===== src/rtl/obi_rr_arbiter.sv =====
// rtl/obi_rr_arbiter.sv - OBI N:1 arbiter with address-phase lock and in-order response routing
// Optional feature macro: OBI_ARB_FIXED_PRIO_EN (fixed lowest-index priority instead of round-robin)
module obi_rr_arbiter #(
  parameter int NUM_REQ   = 2,
  parameter int OBI_ADDRW = 32,
  parameter int OBI_DATAW = 32,
  parameter int OBI_STRBW = OBI_DATAW / 8,
  parameter int MAX_OUTST = 4
) (
  input  logic                                 clk_i,
  input  logic                                 rst_ni,
  input  logic [NUM_REQ-1:0]                   req_i,
  input  logic [NUM_REQ-1:0]                   we_i,
  input  logic [NUM_REQ-1:0][OBI_ADDRW-1:0]    addr_i,
  input  logic [NUM_REQ-1:0][OBI_DATAW-1:0]    wdata_i,
  input  logic [NUM_REQ-1:0][OBI_STRBW-1:0]    be_i,
  output logic [NUM_REQ-1:0]                   gnt_o,
  output logic [NUM_REQ-1:0]                   rvalid_o,
  output logic [OBI_DATAW-1:0]                 rdata_o,
  output logic                                 m_req_o,
  output logic                                 m_we_o,
  output logic [OBI_ADDRW-1:0]                 m_addr_o,
  output logic [OBI_DATAW-1:0]                 m_wdata_o,
  output logic [OBI_STRBW-1:0]                 m_be_o,
  input  logic                                 m_gnt_i,
  input  logic                                 m_rvalid_i,
  input  logic [OBI_DATAW-1:0]                 m_rdata_i,
  output logic                                 err_o
);

  localparam int IDW = $clog2(NUM_REQ);
  localparam int PW  = $clog2(MAX_OUTST);
  localparam int CW  = PW + 1;

  logic           lock;
  logic [IDW-1:0] lock_idx;
  logic [IDW-1:0] sel;
  logic [IDW-1:0] sel_free;
  logic           found;
  logic           full;
  logic           grant;
  logic           pop;

  logic [IDW-1:0] mem [MAX_OUTST];
  logic [PW-1:0]  wptr;
  logic [PW-1:0]  rptr;
  logic [CW-1:0]  count;
  logic [IDW-1:0] head;

`ifdef OBI_ARB_FIXED_PRIO_EN
  // Unlocked choice: lowest-index active requester
  always_comb begin
    sel_free = '0;
    found    = 1'b0;
    for (int i = 0; i < NUM_REQ; i++) begin
      if (!found && req_i[i]) begin
        sel_free = IDW'(i);
        found    = 1'b1;
      end
    end
  end
`else
  logic [IDW-1:0]   rr_ptr;
  logic [2*NUM_REQ-1:0] rot;
  logic [IDW:0]     sum;

  // Unlocked choice: first active requester at or above rr_ptr, wrapping
  always_comb begin
    sel_free = rr_ptr;
    found    = 1'b0;
    sum      = '0;
    rot      = {req_i, req_i} >> rr_ptr;
    for (int i = 0; i < NUM_REQ; i++) begin
      sum = {1'b0, rr_ptr} + (IDW+1)'(i);
      if (sum >= (IDW+1)'(NUM_REQ)) sum = sum - (IDW+1)'(NUM_REQ);
      if (!found && rot[i]) begin
        sel_free = sum[IDW-1:0];
        found    = 1'b1;
      end
    end
  end

  // Priority moves just past the requester that won the last grant
  always_ff @(posedge clk_i) begin
    if (!rst_ni) begin
      rr_ptr <= '0;
    end else if (grant) begin
      rr_ptr <= (sel == IDW'(NUM_REQ - 1)) ? '0 : sel + 1'b1;
    end
  end
`endif

  assign sel       = lock ? lock_idx : sel_free;
  assign full      = (count == CW'(MAX_OUTST));
  assign m_req_o   = req_i[sel] & ~full;
  assign m_we_o    = we_i[sel];
  assign m_addr_o  = addr_i[sel];
  assign m_wdata_o = wdata_i[sel];
  assign m_be_o    = be_i[sel];
  assign grant     = m_req_o & m_gnt_i;
  assign pop       = m_rvalid_i & (count != '0);
  assign head      = mem[rptr];
  assign rdata_o   = m_rdata_i;

  // Grant and response fan-out to the owning requester
  always_comb begin
    gnt_o    = '0;
    rvalid_o = '0;
    if (grant) gnt_o[sel] = 1'b1;
    if (pop)   rvalid_o[head] = 1'b1;
  end

  // Hold the selection while an offered request waits for its grant
  always_ff @(posedge clk_i) begin
    if (!rst_ni) begin
      lock     <= 1'b0;
      lock_idx <= '0;
    end else if (grant) begin
      lock <= 1'b0;
    end else if (m_req_o) begin
      lock     <= 1'b1;
      lock_idx <= sel;
    end
  end

  // ID FIFO storage; head is read before a same-cycle push lands
  always_ff @(posedge clk_i) begin
    if (grant) mem[wptr] <= sel;
  end

  // ID FIFO pointers and occupancy
  always_ff @(posedge clk_i) begin
    if (!rst_ni) begin
      wptr  <= '0;
      rptr  <= '0;
      count <= '0;
    end else begin
      if (grant) wptr <= wptr + 1'b1;
      if (pop)   rptr <= rptr + 1'b1;
      count <= count + CW'(grant) - CW'(pop);
    end
  end

  // Sticky flag for a response nobody is waiting for
  always_ff @(posedge clk_i) begin
    if (!rst_ni) begin
      err_o <= 1'b0;
    end else if (m_rvalid_i && count == '0) begin
      err_o <= 1'b1;
    end
  end

endmodule


===== config.mk =====
export PLATFORM = asap7
export DESIGN_NAME = obi_rr_arbiter
export DESIGN_NICKNAME = d
export VERILOG_FILES = /design/src/rtl/obi_rr_arbiter.sv
export SDC_FILE = /design/constraint.sdc
export NUM_CORES = 1
export LEC_CHECK = 0
export BUFFER_PORTS_ARGS = -buffer_cell BUFx4_ASAP7_75t_R
export CORE_AREA = 1 1 11.1 11.3
export CORNER = WC
export DETAILED_ROUTE_END_ITERATION = 16
export DIE_AREA = 0 0 12.1 12.3
export HOLD_SLACK_MARGIN = 8.0
export PLACE_DENSITY = 0.84
export REMOVE_ABC_BUFFERS = 1
export SETUP_SLACK_MARGIN = 2.0
export SLEW_MARGIN = 20
export SYNTH_ARGS = -nofsm -noshare
export SYNTH_HDL_FRONTEND = slang
export SYNTH_SLANG_ARGS = --single-unit
export TNS_END_PERCENT = 10

===== constraint.sdc =====
# times in ps, capacitances in fF
create_clock -name clk_i -period 480 [get_ports clk_i]
set_input_delay 24 -clock clk_i [delete_from_list [all_inputs] [get_ports clk_i]]
set_output_delay 24 -clock clk_i [all_outputs]
set_load 2 [all_outputs]

---- Yosys cells after proc, flatten, opt, wreduce, memory -nomap -nowiden ----
Memories as Yosys holds them, arrays and structs flattened. A register that Yosys moved wholly into a read port is not among the register bits.
Cells that the tools add are included.
storage, ports and cells
  flip-flop bits (word level) ............. 11
  memory bits (writable) .................. 4
  input port bits ......................... 176
  output and inout bits ................... 107
  memories kept ........................... 1
cells by class
  add/subtract/negate cells ............... 8
  magnitude comparators ................... 6
  equality and inequality tests ........... 1
  shift operators ......................... 1
  muxes and demuxes ....................... 27
  bitwise operators ....................... 6
  reductions and logical operators ........ 9
memory list
  memory  depth  bits a word  read ports  clocked after memory_dff  wr ports  line  RTL
  mem     4      1            1           1                         1         44    logic [IDW-1:0] mem [MAX_OUTST];
operators with widths
  kind                                                                count
  two-way mux 32 bit                                                  4
  two-way mux 1 bit                                                   15
  two-way mux 2 bit                                                   4
  two-way mux 4 bit                                                   2
  adder 2 x 1 -> 2 bit (second input constant)                        2
  logical AND 1 bit                                                   4
  < comparator 1 x 2 -> 1 bit (second input constant)                 2
  right shift 4 x 1 -> 2 bit                                          1
  adder 3 x 1 -> 3 bit                                                1
  bitwise AND 1 bit                                                   3
  == test 3 bit (second input constant)                               1
  zero test 3 bit                                                     1
  inverter 1 bit                                                      3
  nonzero test 3 bit                                                  1
  subtractor 3 x 1 -> 3 bit                                           1
  adder 1 x 1 -> 2 bit (second input constant)                        1
  demux 1 bit (select 1 bit)                                          2
  greater-or-equal comparator 1 bit (second input constant)           2
  greater-or-equal comparator 1 x 2 -> 1 bit (second input constant)  1
  greater-or-equal comparator 2 bit (second input constant)           1
  AND reduction 2 bit                                                 1
  OR reduction 2 bit                                                  1
  subtractor 1 bit (second input constant)                            2
  adder 1 bit (second input constant)                                 1
  zero test 1 bit                                                     1

---- Depth between registers and ports, before layout ----
Gate-level depths: netlist of the first run.
  depth after elaboration ................. 12
  gate-level depth with buffers ........... 9

---- Worst setup path after synthesis of the first run ----
Ideal clock, no wire load.
  kind .................................... register -> register
  start ................................... reg lock_idx
  end ..................................... reg count[2]
  library setup time ...................... 28.1 ps
  data arrival time ....................... 459.0 ps
  setup slack ............................. -7.1 ps
  cell stages (with the launch flop) ...... 10
  period minus slack after synthesis ...... 487.1 ps
  cells stage by stage .................... DFFHQNx1 > AND2x4 > AO211x2 > BUFx3 > NAND2x1 > NOR2x1 > FAx1 > XNOR2x2 > XNOR2x2 > AND2x2
between the ends
  cells in the longest elaborated chain, start to end .. 7
ends and longest elaborated chain
  element                                               line  RTL
  from (decl)                                           36    logic [IDW-1:0] lock_idx;
  from (signal assigned)                                122   lock_idx <= sel;
  two-way mux 1 bit                                     93    assign sel = lock ? lock_idx : sel_free;
  two-way mux 1 bit (implied by the code) (2 in a row)  95    assign m_req_o = req_i[sel] & ~full;
  bitwise AND 1 bit                                     95
  bitwise AND 1 bit                                     100   assign grant = m_req_o & m_gnt_i;
  adder 3 x 1 -> 3 bit                                  140   count <= count + CW'(grant) - CW'(pop);
  subtractor 3 x 1 -> 3 bit                             140
  to (signal assigned)                                  140
  to (decl)                                             47    logic [CW-1:0] count;
Every way passes these cells. The select of a mux whose other input is x is not followed.
A chain may end at the register's enable or synchronous reset.

---- Worst setup path in the final report of the first run ----
  start ................................... reg rr_ptr
  end ..................................... out m_addr_o[10]
between the ends
  cells in the longest elaborated chain, start to end .. 8
  elaborated cells on any way between the ends .. 16
  those cells by class .................... add/sub (3); order compare (2); shift (1); mux (8); reduce/logical (2)
ends and longest elaborated chain
  element                                                                       line  RTL
  from (decl)                                                                   63    logic [IDW-1:0] rr_ptr;
  from (signal assigned)                                                        88    rr_ptr <= (sel == IDW'(NUM_REQ - 1)) ? '0 : sel + 1'b1;
  parallel branches: the longest is 4 deep, another holds adder 1 x 1 -> 2 bit  --
  two-way mux 1 bit *                                                           76    if (!found && rot[i]) begin
  two-way mux 1 bit *                                                           93
  two-way mux 32 bit (implied by the code) * (2 in a row)                       97    assign m_addr_o = addr_i[sel];
  to (decl)                                                                     22    output logic [OBI_ADDRW-1:0] m_addr_o,
Every way passes the cells marked *. The select of a mux whose other input is x is not followed.

==> impl_metrics.ini, run 1 <==
[power]
p_int_w = 0.000237
p_sw_frac = 0.384
power_frac_seq = 0.152
p_clk_frac = 0.058
ir_drop_mv = 2.31
p_sw_w = 0.000148
combPwrFrac = 0.790
p_leak_nw = 732
power_density_nw_per_um2 = 7120

[cts]
cts_buffers = 3
cts-htree-levels = 1
clockBufferDepth = 2
root_buffer = BUFx2
cts_sinks = 17
cts_tree = done
clk_latency_ps = 67
cts.clk_slew.worst_paths_ps = 50

[timing]
final_hold_viol_count = 0
fmax_mhz = 2070
period_minus_slack_ps = 484
setup_viol = 23
hold_ws_ps = 24.3
finalCritPeriodShare = 1.01
skew_ps = 6.31
slew_violations = 0
worst_slack_ps = -4.05
worstMarginPinSlew_ps = 163
max_slew_margin = 0.491

[job]
drv_cap = 0

[die]
die_area_um2 = 149
placementRows = 37
core_um2 = 100
die_y_um = 12.3
pin_count = 283
dieWidth_um = 12.1
initial_utilization = 0.333

[layout]
final_common_cell = BUFx4
design_area_um2 = 54.2
most-common-layout-cells = 218 x BUFx4, 76 x AO21x1, 75 x OA211x2
antenna_cells = 0
drive_above_1_share = 0.704
seqCellArea_um2 = 4.96
utilization = 0.540
nFillCells = 504
multiInputGateArea_um2 = 22.5
nNetsFinal = 657
flow.area_growth_from_synthesis_pct = 62.2

[global_route]
gr-total-overflow = 0
grt_max_degree = 70
grt_pass1_vias = 3717
grt_usage = 0.120
grt_first_pass_wirelength_um = 2200

[route]
wl_per_cell_um = 2.78
dr.pass1.iters = 4
drt-m2-wl_um = 370
wl_m3_um = 483
drtIter0Drc = 158
via_count = 3906
wl_m4_um = 430
postRouteAntennaNets = 0
drc = 0
routed_wl_um = 1540
vias_per_cell = 7.06

[min_path]
hp-class = in2reg

[placement]
dp_hpwl_um = 1310
placedInstanceArea_um2 = 53.5
place_ws_ps = 40.9
gp_congestion = 0.594
io_buffers = 218

[critical_path]
arrival_ps = 460
endpoint_kind = primary output
critPathKind = reg2out
crit_fanout = 69
required_ps = 456
cp-start-kind = flop

[yosys]
yosys_warnings = 1
synth_top_flop_cell = DFFHQNx1
synth.distinct_cells = 28
synthCells = 310
synthArstFlopShare = 0
ys_ff_latch = 17
avgSynthCellArea_um2 = 0.108
synth_area_um2 = 33.4
yosysSeqAreaShare = 0.148

[outcome]
status = finished with violations
violations = setup timing
## synthesized netlist by cell type (2+ instances only)
cell	instances	share of area
BUFx6f	3	0.013
DFFHQNx1	17	0.15
OA21x2	4	0.012
AOI21x1	4	0.014
BUFx2	59	0.13
OR2x2	4	0.010
AND2x2	5	0.013
NOR2x1	7	0.018
OR3x1	2	0.0052
AOI211x1	2	0.010
OA211x2	75	0.26
OA31x2	5	0.033
AND3x1	5	0.013
INVx1	13	0.017
XNOR2x2	2	0.0096
AND4x1	5	0.015
AO21x1	76	0.20
OAI21x1	3	0.010
BUFx4f	4	0.014
NAND2x1	7	0.018
## metal layers
layer  share of wire  GRT usage
M7                 0          0
M5              0.17      0.119
M4              0.28      0.154
M2              0.24      0.190
M6                 0          0
M3              0.31      0.156
## through the flow
step | TNS [ps] | instances | total power [W]
floorplan | -19200 | 243 | 0.000240
global placement | 0 | 546 | 0.000360
detailed placement | 0 | 546 | 0.000363
CTS | 0 | 551 | 0.000385
global route | -106 | 553 | 0.000399
finish | -40.1 | 553 | 0.000386
## kinds of logic (layout without fill, tap and decap cells)
group | Yosys count | in the layout | synth area share
AOI/OAI and AO/OA | 170 | 170 | 0.548
xor gates and xnor gates | 3 | 3 | 0.0144
adders and majority gates | 2 | 2 | 0.0100
buffers and inverters | 81 | 250 | 0.177
DFF | 17 | 17 | 0.148
and+or+nand+nor | 37 | 37 | 0.103
## power groups by stage
stage          Sequential (W)  Combinational, W  Clock [W]
2_1_floorplan       0.0000607          0.000179          0
6_report            0.0000587          0.000305  0.0000225
4_1_cts             0.0000589          0.000304  0.0000226
5_1_grt             0.0000594          0.000317  0.0000235
3_5_place_dp        0.0000605          0.000303          0
3_3_place_gp        0.0000602          0.000299          0
## area by class of cell
class,count,share of cell area
clock buffers,4,0.00780
inverters,14,0.0116
multi-input cells,212,0.416
flip-flops and latches,17,0.0914
well taps,74,0.0398
repair buffers,232,0.434
## worst max-delay path: stages (launching register included)
cell and delay [ps]:
DFFHQNx1 82, INVx1 20, MAJx2 49, BUFx6f 49, OA211x2 80, AO21x1 36, BUFx4 43
## final timing paths
kind,depth (start not counted),slack (ps),start,endpoint
setup / recovery,6,-4,rr_ptr,m_addr_o[10]
hold reg to reg,2,101,rptr[0],flop
hold / removal,3,24,m_rvalid_i,err_o
setup reg to reg,8,38,count[0],count[2]
## timing repair
item,CTS,global route
setup buffers,0,2
endpoints found under the setup margin,70,70
pin swaps,0,6
endpoints found under the hold margin,4,0
gates resized for setup,4,3
hold buffers,1,0
Power figures use the tool's default switching activity.
==> run 2, diff against run 1 <==
--- a/config.mk
+++ b/config.mk
@@ -6,12 +6,12 @@
 export NUM_CORES = 1
 export LEC_CHECK = 0
 export BUFFER_PORTS_ARGS = -buffer_cell BUFx4_ASAP7_75t_R
-export CORE_AREA = 1 1 11.1 11.3
+export CORE_AREA = 1 1 8.2 15.4
 export CORNER = WC
 export DETAILED_ROUTE_END_ITERATION = 16
-export DIE_AREA = 0 0 12.1 12.3
+export DIE_AREA = 0 0 9.2 16.4
 export HOLD_SLACK_MARGIN = 8.0
-export PLACE_DENSITY = 0.84
+export PLACE_DENSITY = 0.83
 export REMOVE_ABC_BUFFERS = 1
 export SETUP_SLACK_MARGIN = 2.0
 export SLEW_MARGIN = 20
==> impl_metrics.ini, run 2 (synthesized netlist as in run 1, its figures left out) <==
[global_route]
grt_usage = 0.101
grt_first_pass_wirelength_um = 1950
top_usage_layer = M2
grt_use_m4 = 0.104
gr-total-overflow = 0
grt_pass1_vias = 3611
grt_max_degree = 69
grtUsagem3 = 0.148
m2_usage = 0.203

[cts]
cts_buffers = 3
clockBufferDepth = 2
cts-htree-levels = 1
cts_sinks = 17
root_buffer = BUFx4
cts_tree = done
cts.clk_slew.worst_paths_ps = 31
clk_latency_ps = 73

[layout]
final_common_cell = BUFx4
flow.area_growth_from_synthesis_pct = 67.1
utilization = 0.548
antenna_cells = 0
multiInputGateArea_um2 = 22.6
most-common-layout-cells = 221 x BUFx4, 76 x AO21x1, 75 x OA211x2
drive_above_1_share = 0.705
nFillCells = 522
seqCellArea_um2 = 4.96
finalNonFillerCells = 588
nNetsFinal = 660

[critical_path]
required_ps = 456
worst_path_max_delay_cell = DFFHQNx1
critPathTopFamily = buffers and inverters
critPathKind = reg2out
cp-start-kind = flop
crit_buf_inv = 3
crit_fanout = 33
rr_worst_depth = 8
arrival_ps = 442
startpoint = rr_ptr
cp.depth = 6
endpoint_kind = primary output
crit_path_cell_trace = INVx1, MAJx3, BUFx6f, OA211x2, AO21x1, BUFx4
worstReg2RegStart = count[0]
critPathMaxStageDelay_ps = 78

[power]
power_frac_seq = 0.151
p_sw_frac = 0.375
power_density_nw_per_um2 = 7050
ir_drop_mv = 1.83
p_sw_w = 0.000148
combPwrFrac = 0.783
p_clk_frac = 0.066
p_int_w = 0.000245
p_leak_nw = 749

[route]
wl_m3_um = 451
drc = 0
drt-m2-wl_um = 411
dr.pass1.iters = 4
wl_m4_um = 317
postRouteAntennaNets = 0
drtIter0Drc = 92
wl_per_cell_um = 2.21
via_count = 3845
vias_per_cell = 6.54
routed_wl_um = 1300

[timing]
fmax_mhz = 2150
final_hold_viol_count = 0
setup_viol = 0
worst_slack_ps = 14.2
hold_ws_ps = 25.2
finalCritPeriodShare = 0.970
worstMarginPinSlew_ps = 135
slew_violations = 0
skew_ps = 3.61
rsz0062_at_grt = false
max_slew_margin = 0.579
period_minus_slack_ps = 466

[placement]
io_buffers = 218
dp_hpwl_um = 1060
gp_congestion = 0.574
dp.cells = 579
place_ws_ps = 40.5

[die]
die_area_um2 = 151
placementRows = 53
die_y_um = 16.4
initial_utilization = 0.328
core_um2 = 102
pin_count = 283
dieWidth_um = 9.20

[min_path]
hp-class = in2reg
hold_start = m_rvalid_i
hold_depth = 3

[job]
drv_cap = 0

[outcome]
status = completed
==> run 2: cell count changes in the layout (fill, tap and decap cells not counted) <==
cell and change:
BUFx3 -1, BUFx10 +1, MAJx3 +1, MAJx2 -1
BUFx2 -3, BUFx12 +1, BUFx4 +3, BUFx6f +1
BUFx4f +2, BUFx5 -1
==> run 2: layout make-up <==
type                       instances  area share
inverter                          14      0.0112
timing repair buffer             235       0.432
clock buffer                       4     0.00914
multi-input combinational        212       0.404
tap                              106      0.0553
sequential                        17      0.0887
==> run 2: layer usage <==
layer	vias to the layer above	part of all wire
M7	-	0
M6	2	0.025
M5	26	0.067
M4	84	0.24
M3	371	0.35
M2	1901	0.32
M1	1461	-
==> run 2: per-stage QoR <==
| step | power (W) | area [um^2] | TNS [ps] |
|---|---|---|---|
| 2_1_floorplan | 0.000240 | 28.1 | -19200 |
| 3_3_place_gp | 0.000361 | 54.6 | 0 |
| 3_5_place_dp | 0.000363 | 54.6 | 0 |
| 4_1_cts | 0.000391 | 55.5 | 0 |
| 5_1_grt | 0.000409 | 55.9 | 0 |
| 6_report | 0.000394 | 55.9 | 0 |
==> run 2: worst register-to-register path, stage by stage (launching register included) <==
cell	delay [ps]
DFFHQNx1	102
NAND2x1	34
OA21x2	58
NAND2x1	30
NOR2x1	27
FAx1	38
XNOR2x2	63
XNOR2x2	43
AND2x2	28
==> run 2: power by group through the flow <==
stage               combinational, W  sequential [W]  clock [W]
finish                      0.000308       0.0000593  0.0000261
global route                0.000321       0.0000601  0.0000271
floorplan                   0.000179       0.0000607          0
CTS                         0.000305       0.0000597  0.0000263
detailed placement          0.000302       0.0000613          0
global placement            0.000300       0.0000609          0
==> run 2: final timing paths <==
kind / to / slack [ps]
max: m_addr_o[12] / 14
min: err_o / 25
max reg2reg: count[2] / 42
min reg2reg: mem[3] / 102
==> run 2: repair_timing <==
action                                 in CTS  in global routing
endpoints found under the hold margin       4                  0
gates cloned                                0                  1
setup buffers                               2                  1
setup endpoints to repair                  70                 70
gates resized for setup                     6                  7
hold buffers                                1                  0
==> run 3, diff against run 2 <==
--- a/config.mk
+++ b/config.mk
@@ -11,7 +11,7 @@
 export DETAILED_ROUTE_END_ITERATION = 16
 export DIE_AREA = 0 0 9.2 16.4
 export HOLD_SLACK_MARGIN = 8.0
-export PLACE_DENSITY = 0.83
+export PLACE_DENSITY_LB_ADDON = 0.3
 export REMOVE_ABC_BUFFERS = 1
 export SETUP_SLACK_MARGIN = 2.0
 export SLEW_MARGIN = 20
==> impl_metrics.ini, run 3 (synthesized netlist as in run 1, its figures left out) <==
[outcome]
status = completed

[critical_path]
r2r_slack_ps = 47
startpoint = lock_idx
required_ps = 456
critPathKind = reg2out
crit_path_cell_trace = AND2x4, AO211x2, BUFx3, OA211x2, AND3x1, BUFx4
arrival_ps = 444
worstReg2RegStart = lock_idx
cp-start-kind = flop
crit_fanout = 10
cp.depth = 6
crit_buf_inv = 2
reg2reg_to = count[2]
critPathTopFamily = flip-flops
critPathMaxStageDelay_ps = 110
endpoint_kind = primary output
worst_path_max_delay_cell = DFFHQNx1
rr_worst_depth = 8

[cts]
clockBufferDepth = 2
root_buffer = BUFx4
clk_latency_ps = 72
cts_tree = done
cts_buffers = 3
cts.clk_slew.worst_paths_ps = 30
cts_sinks = 17
cts-htree-levels = 1

[die]
die_area_um2 = 151
dieWidth_um = 9.20
placementRows = 53
core_um2 = 102
die_y_um = 16.4
pin_count = 283
initial_utilization = 0.328

[power]
p_leak_nw = 738
power_density_nw_per_um2 = 7000
power.total_w = 0.000388
ir_drop_mv = 1.96

[layout]
finalNonFillerCells = 588
final_common_cell = BUFx4
nFillCells = 546
nNetsFinal = 660
drive_above_1_share = 0.705
flow.area_growth_from_synthesis_pct = 66.0
antenna_cells = 0
most-common-layout-cells = 221 x BUFx4, 76 x AO21x1, 75 x OA211x2

[route]
wl_m4_um = 270
drc = 0
wl_per_cell_um = 2.11
postRouteAntennaNets = 0
wl_m3_um = 410
dr.pass1.iters = 6
via_count = 3840
vias_per_cell = 6.53
routed_wl_um = 1240
drt-m2-wl_um = 432
drtIter0Drc = 84

[min_path]
hold_start = m_rvalid_i
min_to = err_o
hold_depth = 3
hp-class = in2reg

[placement]
gp_congestion = 0.639
dp.cells = 580
io_buffers = 218
dp_hpwl_um = 1010

[timing]
max_slew_margin = 0.507
finalCritPeriodShare = 0.976
period_minus_slack_ps = 468
fmax_mhz = 2140
skew_ps = 3.19
worstMarginPinSlew_ps = 158
setup_viol = 0
final_hold_viol_count = 0
slew_violations = 0
rsz0062_at_grt = true

[job]
drv_cap = 0

[global_route]
grt_pass1_vias = 3638
grt_usage = 0.0944
grt_max_degree = 42
gr-total-overflow = 0
grt_first_pass_wirelength_um = 1840
## run 3: worst max path at each step
stage / endpoint / slack, ps
6_report: gnt_o[0] / 12
5_1_grt: gnt_o[0] / 1
4_1_cts: m_wdata_o[2] / 10
3_5_place_dp: count[2] / 44
3_3_place_gp: count[2] / 44
2_1_floorplan: rr_ptr / -259
## run 3: layout make-up
type	instances	area, um^2	area share
Multi-Input combinational cell	212	22.5	0.406
Inverter	14	0.642	0.0116
Clock buffer	4	0.510	0.00920
Timing Repair Buffer	235	23.7	0.428
Sequential cell	17	4.96	0.0894
Tap cell	106	3.09	0.0557
## run 3: layer usage
layer,global-route usage,share of wire,up-vias
M3,0.130,0.33,361
M1,-,-,1461
M5,0.0269,0.069,38
M2,0.205,0.35,1885
M7,0,0,-
M4,0.0951,0.22,95
M6,0.0309,0.032,0
## run 3: per-stage QoR
| stage | setup slack [ps] | cell area, um^2 | utilization | setup TNS (ps) | hold WS, ps |
|---|---|---|---|---|---|
| final | 11.6 | 55.5 | 0.544 | 0 | 25.1 |
| after global routing | 1.26 | 55.5 | 0.544 | 0 | 24.7 |
| after CTS | 10.4 | 55.2 | 0.542 | 0 | 24.2 |
| after detailed placement | 44.0 | 54.5 | 0.534 | 0 | 48.1 |
| after global placement | 44.4 | 54.5 | 0.534 | 0 | 48.1 |
| after floorplan | -259 | 28.1 | - | -19200 | 26.9 |
## run 3: power by group
group,internal (W),switching [W]
Sequential,0.0000510,0.00000774
Combinational,0.000175,0.000127
Clock,0.0000156,0.0000102
## run 3: repair_timing
item,4_1_cts,5_1_grt
hold buffers,1,0
endpoints found under the hold margin,5,0
setup buffers,1,2
resized for setup,5,6
endpoints found under the setup margin,66,54
pin swaps,1,0
## run 3: tightest hold or removal path, stage by stage
cell    delay (ps)
BUFx4           36
AO21x1          32
AND2x2          28
